<file path="src/rtl/cpu_fetch_unit_if.sv">
// Fetch-stage bus bundle: instruction-memory request/response channel plus the
// fetch->decode instruction interface and the decode-side controls (stall, redirect).
//   master : the fetch unit (drives imem_req_o/imem_addr_o and valid_f_o/inst_f_o/pc_f_o)
//   slave  : memory + decode side (drives gnt/rvalid/rdata, stall, redirect)
interface cpu_fetch_unit_if;
  logic        imem_req_o;
  logic [31:0] imem_addr_o;
  logic        imem_gnt_i;
  logic        imem_rvalid_i;
  logic [31:0] imem_rdata_i;
  logic        stall_i;
  logic        redirect_i;
  logic [31:0] redirect_pc_i;
  logic        valid_f_o;
  logic [31:0] inst_f_o;
  logic [31:0] pc_f_o;

  modport master (
    output imem_req_o, imem_addr_o, valid_f_o, inst_f_o, pc_f_o,
    input  imem_gnt_i, imem_rvalid_i, imem_rdata_i, stall_i, redirect_i, redirect_pc_i
  );

  modport slave (
    input  imem_req_o, imem_addr_o, valid_f_o, inst_f_o, pc_f_o,
    output imem_gnt_i, imem_rvalid_i, imem_rdata_i, stall_i, redirect_i, redirect_pc_i
  );
endinterface

</file>
<file path="src/rtl/cpu_fetch_unit.sv">
// Instruction fetch stage. Owns the fetch PC, issues word requests to instruction
// memory, buffers in-order responses in a small queue and presents the head to the
// IF/ID register. Redirects flush the queue and discard responses still in flight.
// Ports:
//   clk_i  : clock, rising edge
//   rst_i  : asynchronous active-high reset
//   bus    : cpu_fetch_unit_if.master (imem request/response, stall/redirect, inst/pc out)
module cpu_fetch_unit #(
  parameter logic [31:0] RESET_PC   = 32'h0000_0000,
  parameter int unsigned FIFO_DEPTH = 2
) (
  input  logic              clk_i,
  input  logic              rst_i,
  cpu_fetch_unit_if.master  bus
);

  localparam int unsigned PTR_W = $clog2(FIFO_DEPTH);
  localparam int unsigned CNT_W = $clog2(FIFO_DEPTH + 1);
  localparam int unsigned SUM_W = CNT_W + 1;

  logic [31:0]      pc;
  logic [31:0]      inst_mem [FIFO_DEPTH];
  logic [31:0]      pcq_mem  [FIFO_DEPTH];
  logic [31:0]      tag_mem  [FIFO_DEPTH];
  logic [PTR_W-1:0] q_wr, q_rd, tag_wr, tag_rd;
  logic [CNT_W-1:0] q_count, outstanding, drop_cnt;

  logic             issue, grant, resp, drop, push, pop, valid;
  logic [CNT_W-1:0] outstanding_nxt;

  // Handshake decode. Each in-flight request holds a queue slot, so push never overflows.
  always_comb begin
    issue = 1'b0;
    grant = 1'b0;
    resp  = 1'b0;
    drop  = 1'b0;
    push  = 1'b0;
    pop   = 1'b0;
    valid = 1'b0;
    issue = !rst_i && !bus.redirect_i &&
            ((SUM_W'(q_count) + SUM_W'(outstanding)) < SUM_W'(FIFO_DEPTH));
    grant = issue && bus.imem_gnt_i;
    resp  = bus.imem_rvalid_i && (outstanding != '0);
    // A response in the redirect cycle belongs to the old stream and is discarded too.
    drop  = resp && (bus.redirect_i || (drop_cnt != '0));
    push  = resp && !drop;
    valid = (q_count != '0) && !bus.redirect_i;
    pop   = valid && !bus.stall_i;
    outstanding_nxt = outstanding + CNT_W'(grant) - CNT_W'(resp);
  end

  assign bus.imem_req_o  = issue;
  assign bus.imem_addr_o = pc;
  assign bus.valid_f_o   = valid;
  assign bus.inst_f_o    = valid ? inst_mem[q_rd] : 32'h0;
  assign bus.pc_f_o      = valid ? pcq_mem[q_rd]  : 32'h0;

  // Control state: pc, pointers and counters.
  always_ff @(posedge clk_i or posedge rst_i) begin
    if (rst_i) begin
      pc          <= RESET_PC;
      q_wr        <= '0;
      q_rd        <= '0;
      tag_wr      <= '0;
      tag_rd      <= '0;
      q_count     <= '0;
      outstanding <= '0;
      drop_cnt    <= '0;
    end else begin
      outstanding <= outstanding_nxt;
      if (bus.redirect_i) begin
        // Everything still in flight after this cycle belongs to the old stream.
        pc       <= bus.redirect_pc_i;
        q_wr     <= '0;
        q_rd     <= '0;
        tag_wr   <= '0;
        tag_rd   <= '0;
        q_count  <= '0;
        drop_cnt <= outstanding_nxt;
      end else begin
        if (grant) begin
          pc     <= pc + 32'd4;
          tag_wr <= tag_wr + PTR_W'(1);
        end
        if (push) begin
          q_wr   <= q_wr + PTR_W'(1);
          tag_rd <= tag_rd + PTR_W'(1);
        end
        if (drop) begin
          drop_cnt <= drop_cnt - CNT_W'(1);
        end
        if (pop) begin
          q_rd <= q_rd + PTR_W'(1);
        end
        q_count <= q_count + CNT_W'(push) - CNT_W'(pop);
      end
    end
  end

  // Payload storage: request-pc tags and the instruction queue.
  always_ff @(posedge clk_i) begin
    if (grant) begin
      tag_mem[tag_wr] <= pc;
    end
    if (push) begin
      inst_mem[q_wr] <= bus.imem_rdata_i;
      pcq_mem[q_wr]  <= tag_mem[tag_rd];
    end
  end

endmodule

</file>
<file path="src/flat_wrapper.sv">
// flat-port wrapper written by rule: the top's interface ports become plain ports
module cpu_fetch_unit_flat 
#(
  parameter logic [31:0] RESET_PC   = 32'h0000_0000,
  parameter int unsigned FIFO_DEPTH = 2
)
  (clk_i, rst_i, bus_imem_req_o, bus_imem_addr_o, bus_valid_f_o, bus_inst_f_o, bus_pc_f_o, bus_imem_gnt_i, bus_imem_rvalid_i, bus_imem_rdata_i, bus_stall_i, bus_redirect_i, bus_redirect_pc_i);
  cpu_fetch_unit_if bus_i ();
  input  logic clk_i;
  input  logic rst_i;
  output wire logic [$bits(bus_i.imem_req_o)-1:0] bus_imem_req_o;
  output wire logic [$bits(bus_i.imem_addr_o)-1:0] bus_imem_addr_o;
  output wire logic [$bits(bus_i.valid_f_o)-1:0] bus_valid_f_o;
  output wire logic [$bits(bus_i.inst_f_o)-1:0] bus_inst_f_o;
  output wire logic [$bits(bus_i.pc_f_o)-1:0] bus_pc_f_o;
  input wire logic [$bits(bus_i.imem_gnt_i)-1:0] bus_imem_gnt_i;
  input wire logic [$bits(bus_i.imem_rvalid_i)-1:0] bus_imem_rvalid_i;
  input wire logic [$bits(bus_i.imem_rdata_i)-1:0] bus_imem_rdata_i;
  input wire logic [$bits(bus_i.stall_i)-1:0] bus_stall_i;
  input wire logic [$bits(bus_i.redirect_i)-1:0] bus_redirect_i;
  input wire logic [$bits(bus_i.redirect_pc_i)-1:0] bus_redirect_pc_i;
  assign bus_imem_req_o = bus_i.imem_req_o;
  assign bus_imem_addr_o = bus_i.imem_addr_o;
  assign bus_valid_f_o = bus_i.valid_f_o;
  assign bus_inst_f_o = bus_i.inst_f_o;
  assign bus_pc_f_o = bus_i.pc_f_o;
  assign bus_i.imem_gnt_i = bus_imem_gnt_i;
  assign bus_i.imem_rvalid_i = bus_imem_rvalid_i;
  assign bus_i.imem_rdata_i = bus_imem_rdata_i;
  assign bus_i.stall_i = bus_stall_i;
  assign bus_i.redirect_i = bus_redirect_i;
  assign bus_i.redirect_pc_i = bus_redirect_pc_i;
  cpu_fetch_unit #(.RESET_PC(RESET_PC), .FIFO_DEPTH(FIFO_DEPTH)) u_core (.clk_i(clk_i), .rst_i(rst_i), .bus(bus_i));
endmodule
</file>
<file path="config.mk">
export PLATFORM = asap7
export DESIGN_NAME = cpu_fetch_unit_flat
export DESIGN_NICKNAME = d
export VERILOG_FILES = /design/src/rtl/cpu_fetch_unit_if.sv /design/src/rtl/cpu_fetch_unit.sv /design/src/flat_wrapper.sv
export SDC_FILE = /design/constraint.sdc
export NUM_CORES = 1
export LEC_CHECK = 0
export BUFFER_PORTS_ARGS = -buffer_cell BUFx4_ASAP7_75t_R
export CAP_MARGIN = 30
export CORE_UTILIZATION = 53
export CORNER = TC
export DETAILED_ROUTE_END_ITERATION = 16
export HOLD_SLACK_MARGIN = 5.0
export PLACE_DENSITY = 0.79
export RECOVER_POWER = 25
export SLEW_MARGIN = 20
export SYNTH_ARGS = -nofsm -noshare
export SYNTH_HDL_FRONTEND = slang
export SYNTH_SLANG_ARGS = --single-unit
</file>
<file path="constraint.sdc">
# times in ps, capacitances in fF
create_clock -name clk_i -period 390 [get_ports clk_i]
set_input_delay 58.5 -clock clk_i [delete_from_list [all_inputs] [get_ports clk_i]]
set_output_delay 58.5 -clock clk_i [all_outputs]
set_load 5 [all_outputs]
</file>
* Yosys cells after proc, flatten, opt, wreduce, memory -nomap -nowiden *
Memory sizes are Yosys's and may differ from the RTL's.
Cells that the tools add are included.

cells by class
  $add $sub $neg = 11
  $lt $le $gt $ge = 1
  muxes and demuxes = 19
  reduce and logical (&&, ||, !) cells = 20

operator list
  kind                                                                   count
  32-bit 2-to-1 mux                                                      4
  32-bit by 3-bit adder with 32-bit output (second input constant)       1
  2-bit nonzero test                                                     7
  1-bit 2-to-1 mux                                                       12
  1-bit logical AND                                                      8
  2-bit 2-to-1 mux                                                       3
  1-bit adder (second input constant)                                    4
  2-bit by 1-bit adder with 2-bit output                                 2
  1-bit logical NOT                                                      4
  2-bit by 1-bit subtractor with 2-bit output                            2
  2-bit by 2-bit adder with 3-bit output                                 1
  3-bit by 2-bit < comparator with 1-bit output (second input constant)  1
  2-bit by 1-bit subtractor with 2-bit output (second input constant)    1
  1-bit logical OR                                                       1

word-level totals
  bits in registers = 42
  RAM bits = 192
  input bits = 70
  output and inout bits = 98
  word-level logic and storage cells = 62
  memories kept = 3

memory list
  name             depth  bits a word  read ports  clocked after memory_dff  write ports  RTL line              text
  u_core.inst_mem  2      32           1           0                         1            cpu_fetch_unit.sv:22  logic [31:0] inst_mem [FIFO_DEPTH];
  u_core.pcq_mem   2      32           1           0                         1            cpu_fetch_unit.sv:23  logic [31:0] pcq_mem [FIFO_DEPTH];
  u_core.tag_mem   2      32           1           0                         1            cpu_fetch_unit.sv:24  logic [31:0] tag_mem [FIFO_DEPTH];

* Logic depth before layout (Yosys ltp) *
Gate-level depths: netlist (run 1).

  depth in word-level cells = 8
  depth in mapped cells = 8
  mapped depth without buffers = 5

* Least setup slack after synthesis (run 1) *
No wires, ideal clock.

  path type = input port to flip-flop
  start point = input rst_i
  end point = memory u_core.tag_mem[0][21]
  library setup time = 20.1 ps
  arrival = 396.1 ps
  data required time = 369.9 ps
  path slack = -26.1 ps
  cell stages on the path = 7
  buffers on the path = 2
  path through = INVx1 > AND5x1 > NAND2x1 > BUFx2 > BUFx3 > NAND2x1 > OA21x2

on the way
  word-level cells in the longest chain between the ends = 6

RTL lines
  element                                 RTL line               text
  start: declaration                      flat_wrapper.sv:10     input logic rst_i;
  1-bit logical NOT (no source line)      --
  1-bit logical AND (2 in a row)          cpu_fetch_unit.sv:40   issue = !rst_i && !bus.redirect_i &&
  1-bit logical AND                       cpu_fetch_unit.sv:42   grant = issue && bus.imem_gnt_i;
  1-bit 2-to-1 mux                        cpu_fetch_unit.sv:102  if (grant) begin
  1-bit 2-to-1 mux (implied by the code)  cpu_fetch_unit.sv:103  tag_mem[tag_wr] <= pc;
  end: declaration                        cpu_fetch_unit.sv:24

No other way between the ends.

* Final worst setup path (run 1) *
  start point = register u_core.q_rd
  end point = output bus_inst_f_o[20]

on the way
  word-level cells in the longest chain between the ends = 2

RTL lines
  element                   RTL line              text
  start: declaration        cpu_fetch_unit.sv:25  logic [PTR_W-1:0] q_wr, q_rd, tag_wr, tag_rd;
  start signal: assignment  cpu_fetch_unit.sv:93  q_rd <= q_rd + PTR_W'(1);
  memory read 2 x 32 bit    --
  32-bit 2-to-1 mux         cpu_fetch_unit.sv:55  assign bus.inst_f_o = valid ? inst_mem[q_rd] : 32'h0;
  end: declaration          flat_wrapper.sv:14    output wire logic [$bits(bus_i.inst_f_o)-1:0] bus_inst_f_o;

No other way between the ends.

==> results of run 1 <==
[power by group]
group	switching, mW	internal (mW)
clock	0.245	0.303
combinational	0.301	0.367
sequential	0.148	1.08
[worst max-delay path, cell delays in order (launching register included)]
cell and delay [ps]:
DFFASRHQNx1 70, BUFx16f 44, NAND2x1 15, OA211x2 40, BUFx4 32
[worst max-delay path by stage]
stage | start | endpoint | slack (ps)
after floorplan | rst_i | u_core.tag_mem[0][21] | 47
after global placement | u_core.bus.imem_addr_o[5] | u_core.bus.imem_addr_o[25] | 39
after detailed placement | u_core.bus.imem_addr_o[5] | u_core.bus.imem_addr_o[25] | 36
after CTS | u_core.q_rd | bus_inst_f_o[30] | 8
after global routing | u_core.q_rd | bus_pc_f_o[5] | -1
final | u_core.q_rd | bus_inst_f_o[20] | 9
[state kept, by name (all words and copies together) (netlist names), 2 cells and up]
register                cells
u_core.bus.imem_addr_o     32
u_core.drop_cnt             2
u_core.inst_mem            64
u_core.outstanding          2
u_core.pcq_mem             64
u_core.q_count              2
u_core.tag_mem             64
[layout make-up]
class	instances	area, um2	area share, %
repair buffers	297	27.35	14.30
multi-input cells	770	73.44	38.40
tie cells	42	1.837	0.9606
flip-flops and latches	234	71.91	37.60
clock inverters	3	0.1895	0.09911
well taps	126	3.674	1.921
clock buffers	46	6.474	3.385
inverters	145	6.371	3.332
[cell usage in the layout (no fill, tap or decap), drive strengths merged, types with 3 or more instances in the layout]
cell,synthesis,final
BUF,99,343
AO22,5,5
DFFASRHQN,42,42
OR2,7,7
AND5,4,4
OR5,5,5
TIEHI,1,42
AO32,11,11
DFFHQN,192,192
OR3,53,53
AND3,68,68
AOI21,4,4
XNOR2,4,4
OA21,108,108
OR4,12,12
INV,145,148
AOI211,3,3
AND2,13,13
OAI21,7,7
OA211,70,70
NAND2,135,135
NOR2,80,80
AND4,8,8
AO21,165,165
AO221,5,5
[logic make-up (layout without fill, tap and decap cells)]
group           Yosys count  in the layout
simple gates            386            386
compound gates          379            379
xor+xnor                  5              5
buf+inv                 244            491
flops                   234            234
other cells               1             42
[timing repair]
item	CTS	global route
cloned	0	0
hold endpoints to repair	94	10
setup buffers	2	0
hold buffers	92	10
endpoints found under the setup margin	64	45
pin swaps	0	0
gates resized for setup	2	3
[layer usage]
layer	part of all wire, %	global-route usage [%]	up-vias
M7	0	0	-
M2	38	25.78	6314
M6	0	0	0
M5	2.5	1.940	0
M3	46	19.98	785
M1	-	-	4694
M4	14	3.415	98
==> impl_metrics.ini, run 1 <==
[placed_design]
placed_cell_area_um2 = 177.1
place_inst = 1510
dp_worst_setup_slack_ps = 36.04
routabilityCongestion = 0.5356
dpl.hpwl_um = 2090
numPortBuffers = 167

[clock_network]
clockBufferDepth = 3
cts_sinks = 234
clk_latency_ps = 100
tritoncts = built
h-tree-depth = 1
cts_root_buffer = BUFx4
clkTransAtPathRegs_ps = 16
cts_made_buffers = 28

[timing]
holdWs_ps = 12.91
hold_viol = 0
post-route-min-period_ps = 380.6
fmax_mhz = 2627
rsz0062_at_grt = true
finalSetupViolations = 0
final.setup_skew_ps = 7.434
timing.final.ws_setup_ps = 9.355
tns_ps = 0
slew_headroom_pct = 38.89
worstMarginPinSlew_ps = 195.6
slew_viol_final = 0
finalCritPeriodShare_pct = 97.60

[routing]
route.detailed.drc = 0
drtAntennaViolNets = 0
wl_per_cell_um = 1.978
m2Wirelength_um = 1250
wl_um = 3289
dr_wl_m3_um = 1503
dr.pass1.iters = 4
vias_per_cell = 7.150
dr_total_vias = 11890
drtIter0Drc = 333
route.m4.wl_um = 453

[die]
die_w_um = 19.33
rows = 63
coreArea_um2 = 293.9
io_pins = 168
start_util_pct = 54.16
dieArea_um2 = 373.7
fp.dieH_um = 19.33

[synthesis]
syn_area_per_cell_um2 = 0.1275
synth_most_common_cell = DFFHQNx1
synthXorXnorAreaFrac_pct = 0.5037
synthArstFlopShare_pct = 17.95
synth_compound_area_share_pct = 24.02
synth_cells = 1249
synth_warnings = 1
synth.top_cell.area_share_pct = 35.17
ys_types = 31
synth_commonest_cells = DFFHQNx1 (192), AO21x1 (165), INVx1 (144)
synth_flop_cell = DFFHQNx1
ys_ff_latch = 234
synth_area_leaders = DFFHQNx1 (35%), DFFASRHQNx1 (10%), AO21x1 (9.1%), NAND2x1 (7.4%), OA21x2 (6.9%)
synth_fa_ha_area_share_pct = 0
synth_comb_area_leader = compound AO/OA/AOI/OAI gates
yosys.area.top_type = DFFHQNx1
netlist_area_um2 = 159.2
yosys.area_share.simple_pct = 21.71
yosysSeqAreaShare_pct = 45.17

[power]
ir_drop_uv = 5144
power_density_nw_per_um2 = 12790
power_mw = 2.446
p_leak_nw = 170.8

[critical_path]
crit_type = flop to primary output
critical_path_required_ps = 332
cp-end-kind = primary output
reg2reg_from = u_core.bus.imem_addr_o[5]
critPathMaxFanout = 100
r2r-end = u_core.bus.imem_addr_o[25]
cp-start-kind = flop
reg2reg_depth = 5
r2r_setup_slack_ps = 24
critPathArrivalTime_ps = 322

[global_route]
grt_pass1_wl_um = 5214
grt_overflow_total = 0
grt_pass1_vias = 10750
grt_use_total_pct = 10.43
grt_max_degree = 101

[final_layout]
fin_cells = 1663
fillers = 1466
syn_to_final_growth_pct = 20.13
final_cell_area_um2 = 191.2
nNetsFinal = 1588
drive_gt1_share_pct = 35.78
fin_util_pct = 65.06
antenna_cells = 0

[job]
drv_cap = 0

[min_path]
min_path_cells = 4
holdPathEnd = u_core.outstanding[1]
hold_start = bus_imem_rvalid_i
holdCritPathClass = input port to flop

[status]
status = completed
Note: power is estimated with default switching activity, not from simulation.
==> run 2, diff against run 1 <==
--- a/config.mk
+++ b/config.mk
@@ -12,7 +12,7 @@
 export DETAILED_ROUTE_END_ITERATION = 16
 export HOLD_SLACK_MARGIN = 5.0
 export PLACE_DENSITY = 0.79
-export RECOVER_POWER = 25
+export RECOVER_POWER = 100
 export SLEW_MARGIN = 20
 export SYNTH_ARGS = -nofsm -noshare
 export SYNTH_HDL_FRONTEND = slang
==> impl_metrics.ini, run 2 (synthesis results as in run 1) <==
[global_route]
grt_pass1_wl_um = 5214
grt_pass1_vias = 10750
grt_use_total_pct = 10.43
grt_max_degree = 101
grt_overflow_total = 0

[timing]
hold_viol = 0
finalCritPeriodShare_pct = 98.57
rsz0062_at_grt = true
post-route-min-period_ps = 384.4
worstMarginPinSlew_ps = 199.7
slew_viol_final = 0
fmax_mhz = 2601
finalSetupViolations = 0
tns_ps = 0
final.setup_skew_ps = 7.023
slew_headroom_pct = 37.60

[clock_network]
clk_latency_ps = 100
cts_sinks = 234
tritoncts = built
cts_made_buffers = 28
h-tree-depth = 1
clockBufferDepth = 3
cts_root_buffer = BUFx4
clkTransAtPathRegs_ps = 16

[final_layout]
multi_input_area_um2 = 73.44
seq_area_um2 = 71.91
final_cell_area_um2 = 191.1
antenna_cells = 0
nNetsFinal = 1588
top_regs = u_core.inst_mem (64), u_core.pcq_mem (64), u_core.tag_mem (64)
fin_cells = 1663
syn_to_final_growth_pct = 20.06
fillers = 1471
final_common_cell = DFFHQNx1
layout_common_cells = DFFHQNx1 (192), BUFx4 (171), AO21x1 (165), INVx1 (144), NAND2x1 (135)
drive_gt1_share_pct = 35.78

[placed_design]
routabilityCongestion = 0.5356
dpl.hpwl_um = 2090
numPortBuffers = 167
placed_cell_area_um2 = 177.1
place_inst = 1510

[job]
drv_cap = 0

[routing]
vias_per_cell = 7.173
drtIter0Drc = 334
route.detailed.drc = 0
wl_per_cell_um = 1.979
drtAntennaViolNets = 0
m2Wirelength_um = 1254
dr.pass1.iters = 5
wl_um = 3291
dr_wl_m3_um = 1507
dr_total_vias = 11930
route.m4.wl_um = 446
routed.top_layer = M5

[die]
io_pins = 168
fp.dieH_um = 19.33
rows = 63
coreArea_um2 = 293.9
dieArea_um2 = 373.7
start_util_pct = 54.16
die_w_um = 19.33

[critical_path]
r2r-end = u_core.inst_mem[0][4]
cp-end-kind = primary output
cp-start-kind = flop
critical_path_required_ps = 332
reg2reg_from = u_core.outstanding[1]
crit_type = flop to primary output
critPathMaxFanout = 100
reg2reg_depth = 6
r2r_setup_slack_ps = 16
critPathArrivalTime_ps = 326
crit_start = u_core.q_rd

[min_path]
min_path_cells = 4
holdPathEnd = u_core.outstanding[1]
hold_start = bus_imem_rvalid_i
holdCritPathClass = input port to flop

[power]
ir_drop_uv = 5143
power_mw = 2.446
p_leak_nw = 170.4
power_density_nw_per_um2 = 12800

[status]
status = completed
-- run 2: what timing repair did --
action | in CTS | in global routing
endpoints found under the hold margin | 94 | 10
setup buffers | 2 | 0
hold buffers | 92 | 10
gates resized for setup | 2 | 3
setup endpoints to repair | 64 | 45
-- run 2: power by group --
part           switching [mW]  internal (mW)  total [mW]
Clock                   0.245          0.303       0.548
Sequential              0.147           1.08        1.23
Combinational           0.301          0.367       0.668
-- run 2: how the worst max path moves through the flow --
stage	slack (ps)	cells after the start	to
6_report	6	4	bus_inst_f_o[20]
2_1_floorplan	47	7	u_core.tag_mem[0][21]
3_5_place_dp	36	5	u_core.bus.imem_addr_o[25]
5_1_grt	-1	4	bus_pc_f_o[5]
4_1_cts	8	4	bus_inst_f_o[30]
3_3_place_gp	39	5	u_core.bus.imem_addr_o[25]
-- run 2: routing by layer --
layer	track usage (%)	vias up
M1	-	4694
M2	25.78	6361
M3	19.98	776
M4	3.415	98
M5	1.940	0
M6	0	0
M7	0	-
-- run 2: critical path: stages (launching register included) --
cell and delay, ps:
DFFASRHQNx1 70, BUFx16f 43, NAND2x1 15, OA211x2 40, BUFx4 32
-- run 2: per-stage QoR --
| stage | hold slack [ps] | setup slack [ps] | utilization, % |
|---|---|---|---|
| after global placement | 64.50 | 39.36 | 60.25 |
| final | 12.53 | 5.591 | 65.02 |
| after global routing | 6.579 | -1.153 | 65.02 |
| after floorplan | 63.34 | 47.13 | - |
| after detailed placement | 64.66 | 36.04 | 60.25 |
| after CTS | 5.148 | 8.178 | 64.88 |
-- run 2: cell type report --
type                    instances  area share (%)
well taps                     126           1.922
clock inverters                 3         0.09917
inverters                     145           3.334
multi-input cells             770           38.42
flip-flops and latches        234           37.62
repair buffers                297           14.25
clock buffers                  46           3.387
tie cells                      42          0.9612
==> run 3, diff against run 2 <==
--- a/config.mk
+++ b/config.mk
@@ -5,13 +5,14 @@
 export SDC_FILE = /design/constraint.sdc
 export NUM_CORES = 1
 export LEC_CHECK = 0
-export BUFFER_PORTS_ARGS = -buffer_cell BUFx4_ASAP7_75t_R
 export CAP_MARGIN = 30
-export CORE_UTILIZATION = 53
+export CORE_MARGIN = 2
+export CORE_UTILIZATION = 57
 export CORNER = TC
 export DETAILED_ROUTE_END_ITERATION = 16
+export DONT_BUFFER_PORTS = 1
 export HOLD_SLACK_MARGIN = 5.0
-export PLACE_DENSITY = 0.79
+export PLACE_DENSITY = 0.78
 export RECOVER_POWER = 100
 export SLEW_MARGIN = 20
 export SYNTH_ARGS = -nofsm -noshare
==> impl_metrics.ini, run 3 (synthesis results as in run 1) <==
[status]
status = completed

[critical_path]
cp-end-kind = primary output
critPathMaxFanout = 98
reg2reg_from = u_core.outstanding[1]
r2r_setup_slack_ps = 15
critical_path_required_ps = 332
reg2reg_depth = 7
critPathArrivalTime_ps = 331
r2r-end = u_core.inst_mem[0][10]
cp-start-kind = flop
crit_type = flop to primary output

[timing]
post-route-min-period_ps = 389.6
rsz0062_at_grt = true
hold_viol = 0
worstMarginPinSlew_ps = 198.3
fmax_mhz = 2567
finalSetupViolations = 0
final.setup_skew_ps = 6.923
slew_viol_final = 0
slew_headroom_pct = 38.03
finalCritPeriodShare_pct = 99.90

[final_layout]
nNetsFinal = 1503
final_common_cell = BUFx2
top_regs = u_core.inst_mem (64), u_core.pcq_mem (64), u_core.tag_mem (64)
syn_to_final_growth_pct = 13.27
layout_common_cells = BUFx2 (197), DFFHQNx1 (192), AO21x1 (165), INVx1 (143), NAND2x1 (133)
fin_cells = 1573
antenna_cells = 0
drive_gt1_share_pct = 32.25

[global_route]
m3_usage_pct = 17.47
grt_overflow_total = 0
grt-busiest-layer = M2
m4_usage_pct = 3.553
grt_pass1_wl_um = 5326
m2_usage_pct = 22.15
grt_pass1_vias = 10350
grt_use_total_pct = 9.186
grt_max_degree = 99

[clock_network]
cts_root_buffer = BUFx4
clk_latency_ps = 99
clkTransAtPathRegs_ps = 16
clockBufferDepth = 3
cts_made_buffers = 28
cts_sinks = 234
h-tree-depth = 1
tritoncts = built

[power]
power_density_nw_per_um2 = 13710
ir_drop_uv = 9862
p_leak_nw = 150.5
pwr-share-seq_pct = 49.8
p_sw_mw = 0.7075
p_int_mw = 1.765
p_comb_share_pct = 28.1
clock_power_share_pct = 22.1
power_mw = 2.473
switching_share_pct = 28.62

[die]
coreArea_um2 = 273.9
dieArea_um2 = 429.0
fp.dieH_um = 20.71
die_w_um = 20.71
start_util_pct = 58.12
rows = 61
io_pins = 168

[routing]
drtIter0Drc = 463
wl_um = 3467
route.detailed.drc = 0
vias_per_cell = 7.524
dr.pass1.iters = 4
drtAntennaViolNets = 0
dr_total_vias = 11840
wl_per_cell_um = 2.204

[min_path]
min_path_cells = 4
holdCritPathClass = input port to flop
hold_start = bus_imem_rdata_i[30]
holdPathEnd = u_core.inst_mem[1][30]

[placed_design]
numPortBuffers = 0
dpl.hpwl_um = 2173
routabilityCongestion = 0.5452
place_inst = 1336

[job]
drv_cap = 0
run 3: cell types whose count changed in the layout (fill, tap and decap cells not counted), sizes merged:
| cell | before | now |
|---|---|---|
| BUF | 343 | 259 |
| INV | 148 | 146 |
run 3: power groups by stage:
stage,logic [mW],clock network (mW),registers [mW]
6_report,0.695,0.546,1.23
5_1_grt,0.732,0.574,1.24
4_1_cts,0.688,0.550,1.23
3_5_place_dp,0.601,0,1.25
3_3_place_gp,0.593,0,1.25
2_1_floorplan,0.564,0,1.24
run 3: area by class of cell:
| class | instances | area (um2) |
|---|---|---|
| well taps | 122 | 3.558 |
| clock buffers | 47 | 6.517 |
| clock inverters | 1 | 0.1021 |
| inverters | 145 | 6.371 |
| fillers | 1383 | 93.60 |
| repair buffers | 212 | 16.46 |
| flip-flops and latches | 234 | 71.91 |
| tie cells | 42 | 1.837 |
| multi-input cells | 770 | 73.57 |
run 3: how the worst max path moves through the flow:
| stage | slack [ps] | endpoint | from |
|---|---|---|---|
| 2_1_floorplan | 47 | u_core.tag_mem[0][21] | rst_i |
| 3_3_place_gp | 20 | u_core.bus.imem_addr_o[25] | u_core.bus.imem_addr_o[5] |
| 3_5_place_dp | 21 | u_core.bus.imem_addr_o[25] | u_core.bus.imem_addr_o[5] |
| 4_1_cts | -2 | bus_pc_f_o[29] | u_core.q_count[1] |
| 5_1_grt | -27 | bus_pc_f_o[12] | u_core.q_rd |
| 6_report | 0.4 | bus_pc_f_o[12] | u_core.q_rd |
run 3: layer usage:
layer	share of wire (%)	wire [um]
M3	45	1575
M4	14	489
M6	0	0
M7	0	0
M2	37	1291
M5	3.2	110
run 3: repair_timing:
item	4_1_cts	5_1_grt
setup buffers	1	3
gates resized for setup	3	3
endpoints found under the hold margin	147	3
hold buffers	182	3
setup endpoints to repair	60	68
pin swaps	2	10
run 3: critical path: stages (launching register included):
cell,delay (ps)
DFFASRHQNx1,65
BUFx10,40
NAND2x1,37
OA211x2,43
run 3: per-stage QoR:
step / setup slack [ps] / hold slack (ps) / instance area [um2] / util, % / setup TNS (ps)
6_report: 0.4010 / 10.49 / 180.3 / 65.83 / 0
5_1_grt: -26.61 / 5.109 / 180.3 / 65.83 / -525.1
4_1_cts: -2.419 / 5.922 / 179.9 / 65.69 / -2.468
3_5_place_dp: 20.86 / 64.61 / 159.8 / 58.35 / 0
3_3_place_gp: 19.55 / 64.48 / 159.8 / 58.35 / 0
2_1_floorplan: 47.13 / 63.34 / 161.0 / - / 0
